<file path="config.mk">
export PLATFORM = ihp-sg13g2
export DESIGN_NAME = time_glyph_streamer
export DESIGN_NICKNAME = d
export VERILOG_FILES = /design/src/rtl/time_glyph_streamer.sv
export SDC_FILE = /design/constraint.sdc
export NUM_CORES = 1
export LEC_CHECK = 0
export ABC_CLOCK_PERIOD_IN_PS = 2200
export BUFFER_PORTS_ARGS = -buffer_cell sg13g2_buf_2
export CAP_MARGIN = 20
export CORE_MARGIN = 20
export CORE_UTILIZATION = 30
export DETAILED_ROUTE_END_ITERATION = 16
export PLACE_DENSITY_LB_ADDON = 0.2
export RECOVER_POWER = 25
export SLEW_MARGIN = 15
export SYNTH_ARGS = -nofsm -noshare
export SYNTH_HDL_FRONTEND = slang
export SYNTH_SLANG_ARGS = --single-unit
</file>
<file path="constraint.sdc">
create_clock -name clk -period 2.2 [get_ports clk]
set_clock_uncertainty 0.15 [all_clocks]
set_input_delay 0.11 -clock clk [delete_from_list [all_inputs] [get_ports clk]]
set_output_delay 0.11 -clock clk [all_outputs]
set_load 0.02 [all_outputs]
</file>
<file path="src/rtl/time_glyph_streamer.sv">
// BCD time-of-day counter that renders hh:mm:ss as a valid/ready pixel stream from an external glyph ROM.
// Build option HOUR12_EN: 12-hour display with blanked leading hour zero (counting stays 24-hour).
module time_glyph_streamer #(
  parameter int GLYPH_W = 13,
  parameter int GLYPH_H = 24,
  parameter int ADDR_W  = 9,
  parameter int PIX_W   = 24,
  parameter logic [PIX_W-1:0] FG_COLOR = 24'hFFFFFF,
  parameter logic [PIX_W-1:0] BG_COLOR = 24'h000000
) (
  input  logic               clk,
  input  logic               reset,
  input  logic               load_time,
  input  logic [23:0]        init_time,
  input  logic               tick_1s,
  input  logic               frame_start,
  output logic [ADDR_W-1:0]  rom_addr,
  input  logic [GLYPH_W-1:0] rom_data,
  output logic [PIX_W-1:0]   pix_data,
  output logic               pix_valid,
  input  logic               pix_ready,
  output logic               pix_last,
  output logic               busy,
  output logic               frame_done,
  output logic               pm_flag
);
  localparam int ROW_W = (GLYPH_H > 1) ? $clog2(GLYPH_H) : 1;
  localparam int COL_W = (GLYPH_W > 1) ? $clog2(GLYPH_W) : 1;
  localparam logic [ROW_W-1:0] ROW_LAST = ROW_W'(GLYPH_H - 1);
  localparam logic [COL_W-1:0] COL_LAST = COL_W'(GLYPH_W - 1);
  localparam logic [3:0] CODE_COLON = 4'd10;
`ifdef HOUR12_EN
  localparam logic [3:0] CODE_BLANK = 4'd11;
`endif

  typedef enum logic [2:0] {IDLE, ADDR, WAIT, SHIFT, DONE} state_e;
  typedef logic [7:0][3:0] codes_t;

  function automatic logic bcd_valid(input logic [23:0] t);
    logic hours_ok;
    hours_ok = (t[23:20] <= 4'd1 && t[19:16] <= 4'd9) || (t[23:20] == 4'd2 && t[19:16] <= 4'd3);
    return hours_ok && (t[15:12] <= 4'd5) && (t[11:8] <= 4'd9) && (t[7:4] <= 4'd5) && (t[3:0] <= 4'd9);
  endfunction

  function automatic logic [23:0] bcd_tick(input logic [23:0] t);
    logic [3:0] h1, h0, m1, m0, s1, s0;
    {h1, h0, m1, m0, s1, s0} = t;
    if (s0 != 4'd9) s0 = s0 + 4'd1;
    else begin
      s0 = 4'd0;
      if (s1 != 4'd5) s1 = s1 + 4'd1;
      else begin
        s1 = 4'd0;
        if (m0 != 4'd9) m0 = m0 + 4'd1;
        else begin
          m0 = 4'd0;
          if (m1 != 4'd5) m1 = m1 + 4'd1;
          else begin
            m1 = 4'd0;
            if (h1 == 4'd2 && h0 == 4'd3) begin
              h1 = 4'd0;
              h0 = 4'd0;
            end else if (h0 == 4'd9) begin
              h0 = 4'd0;
              h1 = h1 + 4'd1;
            end else h0 = h0 + 4'd1;
          end
        end
      end
    end
    return {h1, h0, m1, m0, s1, s0};
  endfunction

  // Character 0 (hour tens) lands in the top nibble.
  function automatic codes_t glyph_codes(input logic [23:0] t);
    logic [3:0] d1, d0;
`ifdef HOUR12_EN
    logic [4:0] hr, hd;
    hr = 5'(t[23:20]) * 5'd10 + 5'(t[19:16]);
    if (hr == 5'd0)       hd = 5'd12;
    else if (hr > 5'd12)  hd = hr - 5'd12;
    else                  hd = hr;
    if (hd >= 5'd10) begin
      d1 = 4'd1;
      d0 = 4'(hd - 5'd10);
    end else begin
      d1 = CODE_BLANK;
      d0 = hd[3:0];
    end
`else
    d1 = t[23:20];
    d0 = t[19:16];
`endif
    return {d1, d0, CODE_COLON, t[15:12], t[11:8], CODE_COLON, t[7:4], t[3:0]};
  endfunction

  state_e             state_q, state_d;
  logic [23:0]        time_q, time_d;
  codes_t             snap_q, snap_d;
  logic [2:0]         char_q, char_d;
  logic [ROW_W-1:0]   row_q, row_d;
  logic [COL_W-1:0]   col_q, col_d;
  logic [GLYPH_W-1:0] sh_q, sh_d;
  logic [ADDR_W-1:0]  rom_addr_q, addr_calc;
  logic [3:0]         cur_code;

  always_comb begin
    time_d = time_q;
    if (load_time)    time_d = bcd_valid(init_time) ? init_time : 24'h0;
    else if (tick_1s) time_d = bcd_tick(time_q);
  end

  assign cur_code  = snap_q[~char_q];
  assign addr_calc = ADDR_W'(cur_code) * ADDR_W'(GLYPH_H) + ADDR_W'(row_q);

  always_comb begin
    // NOTE: every next-state value gets a default first so no latch is inferred.
    state_d = state_q;
    snap_d  = snap_q;
    char_d  = char_q;
    row_d   = row_q;
    col_d   = col_q;
    sh_d    = sh_q;
    case (state_q)
      IDLE: if (frame_start) begin
        snap_d  = glyph_codes(time_q);
        char_d  = '0;
        row_d   = '0;
        col_d   = '0;
        state_d = ADDR;
      end
      ADDR: state_d = WAIT;
      WAIT: begin
        sh_d    = rom_data;
        col_d   = '0;
        state_d = SHIFT;
      end
      SHIFT: if (pix_ready) begin
        sh_d = {sh_q[GLYPH_W-2:0], 1'b0};
        if (col_q == COL_LAST) begin
          col_d   = '0;
          state_d = ADDR;
          if (row_q == ROW_LAST) begin
            row_d = '0;
            if (char_q == 3'd7) state_d = DONE;
            else                char_d  = char_q + 3'd1;
          end else row_d = row_q + ROW_W'(1);
        end else col_d = col_q + COL_W'(1);
      end
      DONE:    state_d = IDLE;
      default: state_d = IDLE;
    endcase
  end

  always_ff @(posedge clk) begin
    // NOTE: sequential state uses non-blocking assignments only.
    if (reset) begin
      state_q    <= IDLE;
      time_q     <= '0;
      snap_q     <= '0;
      char_q     <= '0;
      row_q      <= '0;
      col_q      <= '0;
      sh_q       <= '0;
      rom_addr_q <= '0;
    end else begin
      state_q <= state_d;
      time_q  <= time_d;
      snap_q  <= snap_d;
      char_q  <= char_d;
      row_q   <= row_d;
      col_q   <= col_d;
      sh_q    <= sh_d;
      if (state_q == ADDR) rom_addr_q <= addr_calc;
    end
  end

  assign rom_addr   = (state_q == ADDR) ? addr_calc : rom_addr_q;
  assign pix_valid  = (state_q == SHIFT);
  assign pix_data   = (pix_valid && sh_q[GLYPH_W-1]) ? FG_COLOR : BG_COLOR;
  assign pix_last   = pix_valid && (char_q == 3'd7) && (row_q == ROW_LAST) && (col_q == COL_LAST);
  assign busy       = (state_q != IDLE);
  assign frame_done = (state_q == DONE);
  assign pm_flag    = (time_q[23:20] == 4'd2) || (time_q[23:20] == 4'd1 && time_q[19:16] >= 4'd2);
endmodule

</file>
# [Word-level counts from Yosys, hierarchy flattened]
# Cells that the tools add are included.
[classes] n_reduce_logical=32 n_mux=52 n_addsub=10 n_eq_ne=25 multipliers=1 n_lt_le_gt_ge=9 n_bitwise=1
[ops] cell="$mux 4" count=26
[ops] cell="$mux 24" count=4
[ops] cell="$mux 3" count=10
[ops] cell="$add 4x1->4 const B" count=7
[ops] cell="$pmux 13 s2" count=1
[ops] cell="$mux 5" count=4
[ops] cell="$mux 13" count=1
[ops] cell="$bmux 4 s3" count=1
[ops] cell="$eq 4x2->1 const B" count=3
[ops] cell="$le 4x4->1 const B" count=3
[ops] cell="$logic_and 1x1->1" count=12
[ops] cell="$ne 2x2->1 const B" count=6
[ops] cell="$pmux 3 s4" count=1
[ops] cell="$pmux 4 s3" count=1
[ops] cell="$reduce_and 6->1" count=2
[ops] cell="$pmux 5 s2" count=1
[ops] cell="$add 9x5->9" count=1
[ops] cell="$mux 9" count=1
[ops] cell="$reduce_and 3->1" count=3
[ops] cell="$reduce_bool 3->1" count=3
[ops] cell="$eq 4x4->1 const B" count=2
[ops] cell="$le 4x3->1 const B" count=2
[ops] cell="$ne 4x3->1 const B" count=2
[ops] cell="$ne 4x4->1 const B" count=2
[ops] cell="21 further kinds" count=31
[totals] register_bits=86 out_inout_bits=38 inputBits=43 word_cells=149

# [Depth between registers and ports, before layout]
# Gate-level depths: netlist of run 1.
[logic_depth] depth_word=9 mapped_depth=9

# [Least setup slack after synthesis of run 1]
# OpenSTA, ideal clock, no wires.
[synth_timing] path_kind="register to output" from="register char_q[1]" to="output rom_addr[6]" n_path_buf=3 path_stages_with_launch=10 slack_ps=599 t_arrival_ps=1341 t_required_ps=1940 cell_sequence="dfrbpq_1 -> buf_16 -> mux2_1 -> mux4_1 -> buf_4 -> and3_1 -> buf_4 -> or3_1 -> a221oi_1 -> nand2_1"
[synth_via] elab_chain_cells=6
[synth_lines] element="from (decl)" line_no="100" source="logic [2:0] char_q, char_d;"
[synth_lines] element="from (signal assigned)" line_no="170" source="char_q <= char_d;"
[synth_lines] element="$not 3->3" line_no="113" source="assign cur_code = snap_q[~char_q];"
[synth_lines] element="$bmux 4 s3" line_no="113"
[synth_lines] element="$mux 4 (not written as such)" line_no="113"
[synth_lines] element="$mul 4x2->6" line_no="114" source="assign addr_calc = ADDR_W'(cur_code) * ADDR_W'(GLYPH_H) + ADDR_W'(row_q);"
[synth_lines] element="$add 9x5->9" line_no="114"
[synth_lines] element="$mux 9"
[synth_lines] element="to (decl)" line_no="17" source="output logic [ADDR_W-1:0] rom_addr,"
# Every way passes these cells. The select of a mux whose other input is x is not followed.

# [Worst setup path after layout of run 1]
# Ends and elaborated chain as after synthesis.

==> results.yml, run 1 <==
detailed_routing:
  drc: 0
  drt_iter0_drc: 226
  num_vias: 4761
  ant_nets: 0
  post_drt_via_cell_ratio: 5.48
  wl_per_cell_um: 22.3
  dr.pass1.iters: 4
  drt_wl_total_mm: 19.4
critical_path:
  arrival_ns: 1.77
  required_ns: 1.94
  endpoint_kind: "output pin"
  crit_type: "flop to output pin"
  crit_fanout: 7
  timing.rr.start: "time_q[0]"
  r2r_slack_ns: 0.34
  r2r_end: "time_q[16]"
  cp-start-kind: "flop"
  rr_worst_depth: 7
global_route:
  grt_antenna_before_repair: 0
  grt_overflow: 0
  grtUsageTotal_pct: 5.53
  grt_pass1_vias: 4964
  grt_pass1_wl_mm: 30.6
  grt_max_degree: 17
final_layout:
  antenna_cells: 0
  synthToLayoutAreaGrowth_pct: 27.3
  layout_common_cells: "103 x nand2_1, 86 x tiehi, 85 x a21oi_1, 85 x dfrbpq_1, 83 x buf_2"
  drive_gt1_share_pct: 12.2
  fillCellCount: 2001
  finalNetCount: 904
  final_cells: 869
  layout_commonest_cell: "nand2_1"
synth:
  synth_ff_type: "dfrbpq_1"
  postSynthCellCount: 651
  synthSimpleGateAreaFrac_pct: 25.7
  synth_compound_area_share_pct: 16.2
  synthTopCellsByArea: "dfrbpq_1 44%, a21oi_1 8.0%, nand2_1 7.9%"
  seq_area_frac_synth_pct: 44.5
  muxShareOfSynthArea_pct: 4.10
  synth_top_area_cell: "dfrbpq_1"
  synth.top_cell.area_share_pct: 44.5
  yosys_warnings: 1
  syn_avg_cell_area_um2: 14.6
  ys_ff_latch: 86
  synth_xor_area_share_pct: 1.53
  synth_area_um2: 9480
  ys_types: 36
  synth_comb_area_leader: "simple AND/OR/NAND/NOR gates"
sta:
  finalCritPeriodShare_pct: 92.3
  timing.final.hold_violations: 0
  setup_viol: 0
  layout_setup_ws_ns: 0.170
  drv_fanout: 1
  drv_slew: 0
  tightest_slew_ns: 0.338
  rsz0062_at_grt: "true"
  slew_headroom_pct: 86.5
  clock.fmax_mhz: 493
  tns_ns: 0
  period_needed_ns: 2.03
clock_network:
  cts_buffer_depth: 2
  cts_sinks: 86
  cts_inserted_buffers: 17
  clk_pin_slew_worst_paths_ns: 0.03
  clk_latency_ns: 0.30
  cts_tree: "done"
  h-tree-depth: 4
  cts-root-buf: "buf_8"
floorplan:
  die_h_um: 218
  start_util_pct: 30.8
  pin_count: 81
  tapCellCount: 0
  rows: 46
  core_area_um2: 30800
  die_area_um2: 47400
  die_width_um: 218
outcome:
  status: "complete, but fails checks"
  violations: "max-fanout violations"
min_path:
  hold_start: "frame_start"
  holdPathStages: 4
  holdPathEnd: "state_q[0]"
  hp-class: "primary input to flop"
job:
  max-cap-violations: 0
power:
  p_leak_uw: 1.22
  p_per_area_nw_per_um2: 338
  irDropWorstVdd_mv: 5.09
  total_power_uw: 4080
placed_design:
  port_buffers: 80
  dp.cells: 798
  place_ws_ns: 0.327
  dp.final_hpwl_mm: 14.8
  globalplace.congestion: 0.543
## power breakdown
| part | switching [µW] | internal, µW | total [µW] |
|---|---|---|---|
| combinational | 158 | 118 | 275 |
| sequential | 21.9 | 2160 | 2180 |
| clock | 520 | 1100 | 1620 |
## flip-flops by register name, indices dropped and copies added (netlist names)
register	cells
state_q	3
snap_q	25
time_q	24
row_q	5
char_q	3
col_q	4
rom_addr_q	9
sh_q	13
## critical path, stage by stage, from the launching register on
cell and delay [ns]:
dfrbpq_2 0.23, buf_2 0.11, buf_1 0.11, and2_1 0.10
mux4_1 0.21, buf_1 0.12, a221oi_1 0.10, buf_1 0.10
a221oi_1 0.18, nand2_1 0.10, buf_2 0.11
## final cells by class
class                      count  area (µm²)  area share, %
multi-input combinational    468        4490           37.2
clock inverter                10        54.4          0.451
sequential                    86        4210           34.9
tie                           86         624           5.17
clock buffer                  17         749           6.21
timing repair buffer         178        1810           15.0
inverter                      24         132           1.10
## synthesized netlist by cell type, drive strengths merged, types with 7 or more instances
cell type  instances
xnor2              7
nor2b             19
nand3             17
or2                9
a21oi             85
a21o               8
a22oi             15
nor3              37
and2              21
o21ai             38
a221oi            10
nand2            103
nor2              47
dfrbpq            86
buf               72
mux2              13
inv               24
## layer usage
metal	wire, µm	global-route usage, %	up-vias
Metal5	0	0	-
Metal4	279	0	0
Metal3	9370	9.48	51
Metal2	9700	13.0	2101
Metal1	-	-	2609
## repair_timing
item | 4_1_cts | 5_1_grt
hold buffers | 40 | 0
pin swaps | 0 | 3
resized for setup | 1 | 4
setup buffers | 0 | 4
endpoints found under the setup margin | 2 | 6
hold endpoints to repair | 39 | 0
cloned | 0 | 0
## stage by stage
step | utilization [%] | hold WS, ns | instance area (µm²)
6_report | 39.2 | 0.0538 | 12100
5_1_grt | 39.2 | 0.0535 | 12100
4_1_cts | 39.1 | 0.0213 | 12100
3_5_place_dp | 34.4 | 0.135 | 10600
3_3_place_gp | 34.4 | 0.135 | 10600
2_1_floorplan | - | 0.0612 | 10100
## how the worst max path moves through the flow
stage | start | endpoint | depth (start not counted) | slack [ns]
detailed placement | char_q[1] | rom_addr[6] | 10 | 0.33
CTS | char_q[1] | rom_addr[6] | 9 | 0.02
global route | char_q[1] | rom_addr[4] | 11 | -0.00005
global placement | char_q[1] | rom_addr[6] | 10 | 0.39
finish | char_q[1] | rom_addr[6] | 10 | 0.17
floorplan | char_q[1] | rom_addr[6] | 9 | 0.60
## cell families after synthesis
| kind of cell | count (synthesis) |
|---|---|
| compound gates | 156 |
| buf+inv | 96 |
| xor+xnor | 10 |
| simple gates | 285 |
| mux | 17 |
| other cells | 1 |
| flops | 86 |
Power figures use the tool's default switching activity.
==> inputs of run 2 (changes only) <==
CORE_UTILIZATION = 45   (was 30)
==> run 2 against run 1 <==
Total power decreased by 0.38%. Largest power group unchanged. Largest cell class unchanged. Sequential share of layout area fell by 0.16 points. Clock-buffer cell count unchanged. The run still ends with max-fanout violations unresolved.
==> results.yml, run 2 (same netlist as run 1, synthesis figures left out) <==
clock_network:
  cts_buffer_depth: 2
  cts_inserted_buffers: 17
  clk_latency_ns: 0.30
  cts_sinks: 86
  cts_tree: "done"
  cts-root-buf: "buf_8"
  clk_pin_slew_worst_paths_ns: 0.03
  h-tree-depth: 4
min_path:
  holdPathStages: 2
  hold_start: "snap_q[18]"
  hp-class: "flop to flop"
final_layout:
  multi_input_area_um2: 4490
  drive_gt1_share_pct: 11.8
  finalNetCount: 905
  antenna_cells: 0
  fin_area_um2: 12100
  synthToLayoutAreaGrowth_pct: 27.9
  regMostFlops: "snap_q"
  top_regs: "snap_q x25, time_q x24, sh_q x13"
  largest_reg_flops: 25
  layout_commonest_cell: "nand2_1"
  layout_common_cells: "103 x nand2_1, 86 x dfrbpq_1, 86 x tiehi, 85 x a21oi_1, 79 x buf_2"
  fillCellCount: 1090
  seq_area_um2: 4210
global_route:
  grt_max_degree: 17
  grt_overflow: 0
  grt_pass1_wl_mm: 30.1
  grt_antenna_before_repair: 0
  grtUsageTotal_pct: 7.47
  grt_pass1_vias: 4956
detailed_routing:
  num_vias: 4889
  drt_wl_total_mm: 18.8
  ant_nets: 0
  wl_per_cell_um: 21.6
  drc: 0
  dr.pass1.iters: 4
  drt_iter0_drc: 219
  post_drt_via_cell_ratio: 5.62
outcome:
  violations: "max-fanout violations"
  status: "complete, but fails checks"
floorplan:
  start_util_pct: 46.9
  tapCellCount: 0
  die_area_um2: 34300
  die_h_um: 185
  pin_count: 81
  core_area_um2: 20200
  die_width_um: 185
  rows: 37
power:
  seqPwrFrac_pct: 53.7
  p_leak_uw: 0.575
  total_power_uw: 4060
  switching_power_uw: 681
  sw_frac_of_total_pct: 16.8
  internal_power_uw: 3380
  p_per_area_nw_per_um2: 335
  irDropWorstVdd_mv: 7.67
  p_clk_share_pct: 39.4
  p_comb_share_pct: 6.9
sta:
  tns_ns: 0
  period_needed_ns: 2.04
  tightest_slew_ns: 0.377
  drv_slew: 0
  whs_ns: 0.147
  rsz0062_at_grt: "false"
  timing.final.hold_violations: 0
  setup_viol: 0
  slew_headroom_pct: 85.0
  clock.fmax_mhz: 490
  finalCritPeriodShare_pct: 92.9
  drv_fanout: 1
critical_path:
  r2r_slack_ns: 0.31
  required_ns: 1.94
  cp-start-kind: "flop"
  crit_type: "flop to output pin"
  crit_end: "rom_addr[6]"
  crit_fanout: 7
  timing.rr.start: "time_q[0]"
  r2r_end: "time_q[9]"
  arrival_ns: 1.78
  endpoint_kind: "output pin"
  critPathLaunch: "char_q[1]"
  rr_worst_depth: 8
job:
  max-cap-violations: 0
placed_design:
  dp.final_hpwl_mm: 14.5
  dpl-instance-area_um2: 10600
  globalplace.congestion: 0.530
  port_buffers: 80
run 2: stage by stage:
stage          std cells  worst slack (ns)  utilization [%]
2_1_floorplan        736             0.599                -
3_3_place_gp         797             0.407             52.4
3_5_place_dp         797             0.353             52.4
4_1_cts              868            0.0309             59.9
5_1_grt              870           0.00562             60.0
6_report             870             0.157             60.0
run 2: how the worst min path moves through the flow:
stage,endpoint,slack [ns]
4_1_cts,rom_addr_q[4],0.15
6_report,snap_q[18],0.15
5_1_grt,snap_q[18],0.16
3_5_place_dp,rom_addr_q[7],0.11
2_1_floorplan,time_q[19],0.06
3_3_place_gp,rom_addr_q[7],0.11
run 2: timing repair:
| action | in CTS | in global routing |
|---|---|---|
| setup buffers | 0 | 2 |
| hold buffers | 44 | 0 |
| gates resized for setup | 0 | 4 |
| hold endpoints to repair | 41 | 0 |
| endpoints found under the setup margin | 0 | 6 |
run 2: power groups by stage:
stage / Clock, µW / Combinational (µW) / Sequential, µW
finish: 1600 / 279 / 2180
global route: 1700 / 314 / 2190
CTS: 1640 / 277 / 2180
detailed placement: 0 / 232 / 2200
global placement: 0 / 229 / 2200
floorplan: 0 / 167 / 2190
run 2: layout make-up:
cell class | count | share of cell area, %
multi-input combinational | 468 | 37.1
sequential | 86 | 34.8
clock buffer | 17 | 6.18
inverter | 24 | 1.09
clock inverter | 10 | 0.449
timing repair buffer | 179 | 15.3
tie | 86 | 5.15
run 2: worst max-delay path, stage by stage (launching register included):
cell	delay (ns)
dfrbpq_1	0.22
buf_4	0.15
buf_1	0.13
nor2b_1	0.05
mux4_1	0.22
buf_2	0.12
nor2b_1	0.09
or3_1	0.15
a221oi_1	0.16
nand2_1	0.08
buf_2	0.11
run 2: layer usage:
layer   vias to the layer above  wire length [µm]  part of all wire (%)  GRT usage (%)
Metal5                        -                 0                     0              0
Metal4                        0               550                   2.9              0
Metal3                      118              8290                    44           11.7
Metal2                     2148              9930                    53           19.0
Metal1                     2623                 -                     -              -
==> inputs of run 3 (changes only) <==
BUFFER_PORTS_ARGS = -buffer_cell sg13g2_buf_1   (was -buffer_cell sg13g2_buf_2)
==> run 3 against run 2 <==
The flow still finishes with violations (max-fanout violations). Combinational power down 4%. Sequential power about the same. Final cell count down 0.57%.
==> results.yml, run 3 (same netlist as run 1, synthesis figures left out) <==
outcome:
  status: "complete, but fails checks"
  violations: "max-fanout violations"
critical_path:
  cp-start-kind: "flop"
  rr_worst_depth: 7
  crit_fanout: 7
  crit_type: "flop to output pin"
  required_ns: 1.94
  timing.rr.start: "time_q[0]"
  r2r_end: "time_q[16]"
  arrival_ns: 1.81
  cpPeakStageDelay_ns: 0.27
  slowest_stage: "mux4_1"
  r2r_slack_ns: 0.41
  path_cells: "buf_2 > mux2_1 > mux4_1 > and3_1 > or3_1 > a221oi_1 > nand2_1 > buf_1"
  endpoint_kind: "output pin"
detailed_routing:
  post_drt_via_cell_ratio: 5.50
  ant_nets: 0
  num_vias: 4761
  wl_per_cell_um: 21.5
  route.metal4.wl_um: 214
  drt_wl_total_mm: 18.6
  drc: 0
  wl_metal2_mm: 9.99
  highest_layer: "Metal4"
  dr.pass1.iters: 4
  drt_iter0_drc: 206
  wl_metal3_mm: 8.40
sta:
  tns_ns: 0
  tightest_slew_ns: 0.350
  period_needed_ns: 2.07
  drv_fanout: 1
  setup_viol: 0
  whs_ns: 0.0306
  rsz0062_at_grt: "false"
  finalCritPeriodShare_pct: 94.0
  clock.fmax_mhz: 484
  drv_slew: 0
  slew_headroom_pct: 86.1
  timing.final.hold_violations: 0
final_layout:
  drive_gt1_share_pct: 2.77
  fin_util_pct: 58.8
  layout_common_cells: "133 x buf_1, 103 x nand2_1, 86 x tiehi, 85 x a21oi_1, 85 x dfrbpq_1"
  final_cells: 865
  regMostFlops: "snap_q"
  finalNetCount: 900
  antenna_cells: 0
  top_regs: "snap_q x25, time_q x24, sh_q x13"
  layout_commonest_cell: "buf_1"
  fillCellCount: 1135
  largest_reg_flops: 25
  synthToLayoutAreaGrowth_pct: 25.3
power:
  p_leak_uw: 0.576
  total_power_uw: 4050
  irDropWorstVdd_mv: 10.9
  p_per_area_nw_per_um2: 341
clock_network:
  clk_pin_slew_worst_paths_ns: 0.03
  clk_latency_ns: 0.30
  h-tree-depth: 4
  cts_buffer_depth: 2
  cts-root-buf: "buf_8"
  cts_tree: "done"
  cts_sinks: 86
  cts_inserted_buffers: 17
placed_design:
  dp.final_hpwl_mm: 14.6
  globalplace.congestion: 0.527
  dp.cells: 797
  port_buffers: 80
global_route:
  grt_pass1_wl_mm: 30.3
  grt_max_degree: 17
  grt_overflow: 0
  grt_antenna_before_repair: 0
  grt_pass1_vias: 4998
  grtUsageTotal_pct: 7.54
min_path:
  hold_start: "tick_1s"
  holdPathStages: 4
  hp-class: "primary input to flop"
  holdPathEnd: "time_q[2]"
floorplan:
  tapCellCount: 0
  die_width_um: 185
  die_h_um: 185
  pin_count: 81
  die_area_um2: 34300
  core_area_um2: 20200
  start_util_pct: 46.9
  rows: 37
job:
  max-cap-violations: 0
==> run 3: changes by cell type in the layout (fill, tap and decap cells not counted), sizes merged <==
| cell | change |
|---|---|
| dlygate4sd3 | -5 |
==> run 3: layout make-up <==
cell class	count	area [µm²]	area share (%)
Clock buffer	17	749	6.31
Clock inverter	10	54.4	0.458
Inverter	24	132	1.12
Multi-Input combinational cell	468	4480	37.7
Sequential cell	86	4210	35.5
Tie cell	86	624	5.26
Timing Repair Buffer	174	1620	13.6
==> run 3: how the worst max path moves through the flow <==
stage	endpoint	cells past startpoint	startpoint
after detailed placement	rom_addr[6]	9	char_q[1]
after floorplan	rom_addr[6]	9	char_q[1]
after global routing	rom_addr[6]	8	char_q[1]
final	rom_addr[6]	8	char_q[1]
after CTS	rom_addr[6]	8	char_q[1]
after global placement	rom_addr[6]	8	char_q[1]
==> run 3: per-layer routing <==
layer / up-vias / track usage (%)
Metal5: - / 0
Metal2: 2115 / 19.2
Metal1: 2600 / -
Metal4: 0 / 0
Metal3: 46 / 11.8
==> run 3: worst max-delay path, delay by kind of cell (launching register included) <==
family	cells	cell delay [ns]
muxes	2	0.44
DFF	1	0.23
buffers and inverters	2	0.25
AOI/OAI and AO/OA	1	0.17
and+or+nand+nor	3	0.41
==> run 3: power breakdown <==
group	switching, µW	total, µW	internal (µW)
Sequential	22.2	2180	2160
Clock	503	1600	1100
Combinational	157	267	110
Total	683	4050	3370
==> run 3: per-stage QoR <==
step	instance area (µm²)	setup slack (ns)
global placement	10400	0.371
floorplan	10100	0.599
detailed placement	10400	0.344
global route	11900	0.00274
finish	11900	0.133
CTS	11900	0.0352
==> run 3: timing repair <==
item | CTS | global route
hold endpoints to repair | 39 | 0
pin swaps | 1 | 1
endpoints found under the setup margin | 2 | 2
setup buffers | 1 | 1
hold buffers | 39 | 0
resized for setup | 1 | 1
